`config.mk`:
```
export PLATFORM = ihp-sg13g2
export DESIGN_NAME = serial_alu_seq
export DESIGN_NICKNAME = d
export VERILOG_FILES = /design/src/rtl/alu_pkg.sv /design/src/rtl/alu_bit_slice.sv /design/src/rtl/serial_alu_seq.sv
export SDC_FILE = /design/constraint.sdc
export NUM_CORES = 1
export LEC_CHECK = 0
export BUFFER_PORTS_ARGS = -buffer_cell sg13g2_buf_4
export CORE_UTILIZATION = 40
export CTS_CLUSTER_SIZE = 8
export DETAILED_ROUTE_END_ITERATION = 12
export PLACE_DENSITY = 0.69
export SLEW_MARGIN = 40
export SYNTH_ARGS = -nofsm -noshare
export SYNTH_HDL_FRONTEND = slang
export SYNTH_SLANG_ARGS = --single-unit
```
`constraint.sdc`:
```
create_clock -name clk -period 2.35 [get_ports clk]
set_clock_uncertainty 0.2 [all_clocks]
set_input_delay 0.235 -clock clk [delete_from_list [all_inputs] [get_ports clk]]
set_output_delay 0.235 -clock clk [all_outputs]
set_load 0.05 [all_outputs]
```
`src/rtl/alu_pkg.sv`:
```
// Shared encodings for the bit-serial ALU: alu_ctl codes, slice op codes and FSM states.
package alu_pkg;

  localparam logic [3:0] ALU_AND = 4'b0000;
  localparam logic [3:0] ALU_OR  = 4'b0001;
  localparam logic [3:0] ALU_ADD = 4'b0010;
  localparam logic [3:0] ALU_SUB = 4'b0110;
  localparam logic [3:0] ALU_SLT = 4'b0111;
  localparam logic [3:0] ALU_NOR = 4'b1100;

  localparam logic [1:0] OP_AND  = 2'b00;
  localparam logic [1:0] OP_OR   = 2'b01;
  localparam logic [1:0] OP_SUM  = 2'b10;
  localparam logic [1:0] OP_LESS = 2'b11;

  localparam logic [1:0] ST_IDLE = 2'd0;
  localparam logic [1:0] ST_RUN  = 2'd1;
  localparam logic [1:0] ST_DONE = 2'd2;

  // Unknown codes collapse to AND so the datapath never sees an odd mix of invert bits.
  function automatic logic [3:0] decode_ctl(input logic [3:0] ctl);
    case (ctl)
      ALU_AND, ALU_OR, ALU_ADD, ALU_SUB, ALU_SLT, ALU_NOR: decode_ctl = ctl;
      default:                                            decode_ctl = ALU_AND;
    endcase
  endfunction

endpackage

```
`src/rtl/alu_bit_slice.sv`:
```
// One-bit ALU slice: optional input inversion, AND/OR/full-add/less select.
module alu_bit_slice
  import alu_pkg::*;
(
  input  logic       a_i,
  input  logic       b_i,
  input  logic       carry_i,
  input  logic       ainvert_i,
  input  logic       binvert_i,
  input  logic       less_i,
  input  logic [1:0] op_i,
  output logic       result_o,
  output logic       carry_o,
  output logic       sum_o
);

  logic aa, bb;

  always_comb begin
    aa      = a_i ^ ainvert_i;
    bb      = b_i ^ binvert_i;
    sum_o   = aa ^ bb ^ carry_i;
    carry_o = (aa & bb) | (aa & carry_i) | (bb & carry_i);
    case (op_i)
      OP_AND:  result_o = aa & bb;
      OP_OR:   result_o = aa | bb;
      OP_SUM:  result_o = sum_o;
      default: result_o = less_i;
    endcase
  end

endmodule

```
`src/rtl/serial_alu_seq.sv`:
```
// Bit-serial ALU: latches operands, runs one alu_bit_slice LSB first, one bit per clock,
// then presents the result with valid/ready handshakes on both sides.
module serial_alu_seq
  import alu_pkg::*;
#(
  parameter int WIDTH = 8
) (
  input  logic             clk,
  input  logic             rst,
  input  logic             in_valid,
  output logic             in_ready,
  input  logic [WIDTH-1:0] a,
  input  logic [WIDTH-1:0] b,
  input  logic [3:0]       alu_ctl,
  output logic             out_valid,
  input  logic             out_ready,
  output logic [WIDTH-1:0] result,
  output logic             carry_out,
  output logic             overflow,
  output logic             zero
);

  localparam int CW = $clog2(WIDTH);
  localparam logic [CW-1:0] LAST_BIT = CW'(WIDTH - 1);

  logic [1:0]       state_q, state_d;
  logic [WIDTH-1:0] a_q, b_q, res_q;
  logic [3:0]       ctl_q;
  logic [CW-1:0]    cnt_q;
  logic             tail_q, carry_q, msb_sum_q, ovf_raw_q, cout_q, ovf_q;
  logic             s_cin, s_res, s_cout, s_sum;
  logic             accept, is_arith, is_slt;

  always_ff @(posedge clk or posedge rst) begin
    if (rst) state_q <= ST_IDLE;
    else     state_q <= state_d;
  end

  always_comb begin
    state_d = state_q;
    case (state_q)
      ST_IDLE: if (in_valid)  state_d = ST_RUN;
      ST_RUN:  if (tail_q)    state_d = ST_DONE;
      ST_DONE: if (out_ready) state_d = ST_IDLE;
      default:                state_d = ST_IDLE;
    endcase
  end

  always_comb begin
    in_ready  = (state_q == ST_IDLE);
    out_valid = (state_q == ST_DONE);
  end

  always_comb begin
    accept   = in_valid && in_ready;
    is_arith = (ctl_q[1:0] == OP_SUM);
    is_slt   = (ctl_q[1:0] == OP_LESS);
    s_cin    = (cnt_q == '0) ? ctl_q[2] : carry_q;
  end

  alu_bit_slice u_slice (
    .a_i       (a_q[0]),
    .b_i       (b_q[0]),
    .carry_i   (s_cin),
    .ainvert_i (ctl_q[3]),
    .binvert_i (ctl_q[2]),
    .less_i    (1'b0),
    .op_i      (ctl_q[1:0]),
    .result_o  (s_res),
    .carry_o   (s_cout),
    .sum_o     (s_sum)
  );

  // After the last bit, one tail cycle folds the raw MSB carry/sum into the flags
  // (and the SLT set bit) before DONE.
  always_ff @(posedge clk or posedge rst) begin
    if (rst) begin
      a_q       <= '0;
      b_q       <= '0;
      res_q     <= '0;
      ctl_q     <= ALU_AND;
      cnt_q     <= '0;
      tail_q    <= 1'b0;
      carry_q   <= 1'b0;
      msb_sum_q <= 1'b0;
      ovf_raw_q <= 1'b0;
      cout_q    <= 1'b0;
      ovf_q     <= 1'b0;
    end else begin
      case (state_q)
        ST_IDLE: begin
          if (accept) begin
            a_q     <= a;
            b_q     <= b;
            ctl_q   <= decode_ctl(alu_ctl);
            res_q   <= '0;
            cnt_q   <= '0;
            tail_q  <= 1'b0;
            carry_q <= 1'b0;
            cout_q  <= 1'b0;
            ovf_q   <= 1'b0;
          end
        end
        ST_RUN: begin
          if (!tail_q) begin
            a_q     <= a_q >> 1;
            b_q     <= b_q >> 1;
            res_q   <= {s_res, res_q[WIDTH-1:1]};
            carry_q <= s_cout;
            if (cnt_q == LAST_BIT) begin
              tail_q    <= 1'b1;
              msb_sum_q <= s_sum;
              ovf_raw_q <= s_cin ^ s_cout;
            end else begin
              cnt_q <= cnt_q + CW'(1);
            end
          end else begin
            cout_q <= (is_arith || is_slt) ? carry_q : 1'b0;
            ovf_q  <= is_arith ? ovf_raw_q : 1'b0;
            if (is_slt) res_q <= {{(WIDTH-1){1'b0}}, msb_sum_q ^ ovf_raw_q};
          end
        end
        default: ;
      endcase
    end
  end

  always_comb begin
    result    = res_q;
    carry_out = cout_q;
    overflow  = ovf_q;
    zero      = (res_q == '0);
  end

endmodule
```
==> metrics <==
status finished, final reports clean; hold slack final 0.03008 ns; max-fanout violation count 0; Pleak 316.7 nW; Peak Freq 0.6459 GHz; Arr. time, crit path 1.46 ns; Worst R2R End a_q[6]; Nets 279; Worst R2R Setup Slack 0.80 ns; share of layout cells above drive strength 1 19.29%; Pre-Repair DR Iteration Count 4; routed vias/inst 6.118; Hold Path End ctl_q[0]; RSZ-0062 raised after global routing false; post-route minimum period 1.548 ns; Critical-path top delay cell nor2_1; synthesized area 0.003687 mm²; Hold WC Path Type input pin to flop; Hold Crit Start alu_ctl[3]; r2r worst-path depth 6; Clock transition at path regs 0.04 ns; grt ovf 0; Final Setup Violations 0; CTS Buf Count 9; Final Core Density 48.78%; WP data required 2.26 ns; vias in the first global route 1548; worst hold path depth 3; TAP cells 0; die footprint 0.01716 mm²; pre-CTS setup slack 0.7605 ns; PortBufs 36; largest cells by area after synthesis dfrbpq_1 (52%), mux2_1 (15%), a22oi_1 (3.5%); post-synthesis cell type count 29; Yosys top cell area share 51.83%; CP peak stage delay 0.25 ns; global-route wire length before repair 9705 µm; Clock Tree Buf Depth 2; synthesis warning total 1; Critical Path End Type flop; routability cong. 0.5084; routed length on Metal2 3068 µm; Relative slew margins 88.82%; CP Buf/Inv Count 2; Pwr Density 669.5 mW/mm²; Post-DP HPWL 4776 µm; CP top delay family simple AND/OR/NAND/NOR gates; chip height 131.0 µm; DP Area 0.004218 mm²; Syn Nets 220; Detail Route Antenna Nets 0; Post-CTS Setup Bufs 0; core area 0.009027 mm²; DR WL Metal3 2888 µm; initial antenna violation count 0; CP Cell Sequence nand2b_1 -> nor2_1 -> nor2_2 -> inv_8 -> buf_1 -> mux2_1; # Max-Cap Violations 0; io pins 37; Mean Syn Cell Area 18.81 µm²; CTS root buffer buf_4; largest area contributor in the netlist dfrbpq_1; commonest non-fill, non-tap cells in the layout buf_4 (45), dfrbpq_1 (39), mux2_1 (30); number of hold violations in the final report 0; Iteration-0 DRC Markers 65; clk sinks 39; Most used DFF post-synth dfrbpq_1; Post-Syn Instances 196; Non-Filler Instances 254; dpl cells 241; Pwr Total 2.948 mW; Least-Margin Pin Slew 0.2803 ns; setup total negative slack 0 ns; VDD IR-drop max 3.429 mV; nature of the critical path startpoint flop; # H-tree levels 3; total wire length 6162 µm; CP Depth 6; Synth-to-Final Area Change 19.44%; fin. max-slew vios 0; Final Cycle Share 65.88%; Crit Path Class flop to flop; # diodes 0; routed len/inst 24.26 µm; worst-skew pair later-pin latency 0.22 ns; #FFs+latches synth 39; Initial Util 40.84%; worst r2r src state_q[1]; Die X-Extent 131.0 µm; fin worst setup slack 0.8018 ns; DR WL Metal4 158 µm; largest net degree at the start of global routing 9; total number of vias 1554; drc violations 0; register area share after synthesis 51.83%; commonest non-fill, non-tap cell in the layout buf_4; GRT Overall Usage 5.117%; Final Instance Area 0.004404 mm²; CTS tree built; crit path max fanout 8; # rows 25
## layout make-up
| cell class | count | area [µm²] |
|---|---|---|
| inverters | 19 | 116.1 |
| fillers | 520 | 4623 |
| repair buffers | 52 | 665.9 |
| clock inverters | 1 | 5.443 |
| multi-input cells | 134 | 1575 |
| clock buffers | 9 | 130.6 |
| flip-flops and latches | 39 | 1911 |
## worst max-delay path by stage
stage / from / end / slack (ns)
final: state_q[1] / a_q[6] / 0.80
after global routing: state_q[1] / a_q[1] / 0.70
after global placement: in_valid / a_q[0] / 0.85
after CTS: state_q[1] / a_q[6] / 0.79
after floorplan: rst / a_q[0] / 1.03
after detailed placement: in_valid / a_q[6] / 0.76
## routing by layer
metal / share of wire, % / vias up / GRT usage, %
Metal4: 2.6 / 7 / 0
Metal1: - / 835 / -
Metal3: 47 / 32 / 8.587
Metal5: 0.75 / - / 0
Metal2: 50 / 680 / 12.34
## synth_stat cells (all sizes together) (5+ instances only)
cell	instances
nand2	10
xnor2	6
dfrbpq	39
mux2	30
inv	19
and2	5
nor2	12
nand2b	10
a22oi	12
o21ai	13
a21oi	8
## cells by family (layout without fill, tap and decap cells)
family	after synthesis	after routing	synth area share, %
compound gates	40	40	11.31
xor+xnor	7	7	2.756
buf+inv	23	81	5.463
flops	39	39	51.83
mux	30	30	14.77
simple gates	57	57	13.88
## where the power goes
group	switching (mW)	internal [mW]	total, mW
Sequential	0.160	1.30	1.46
Clock	0.143	0.141	0.285
Combinational	0.600	0.606	1.21
## worst register-to-register path, stage by stage, from the launching register on
cell	delay, ns
dfrbpq_1	0.24
nand2b_1	0.14
nor2_1	0.25
nor2_2	0.18
inv_8	0.05
buf_1	0.18
mux2_1	0.20
## registers in the layout, indices dropped and copies added (netlist names), 2 cells and up
register	cells
a_q	8
b_q	8
cnt_q	3
ctl_q	4
result	8
state_q	2
## what timing repair did
item / in CTS / in global routing
hold buffers: 3 / 0
endpoints found under the hold margin: 4 / 0
resized for setup: 0 / 0
No activity file was read; power rests on OpenSTA's default activity.
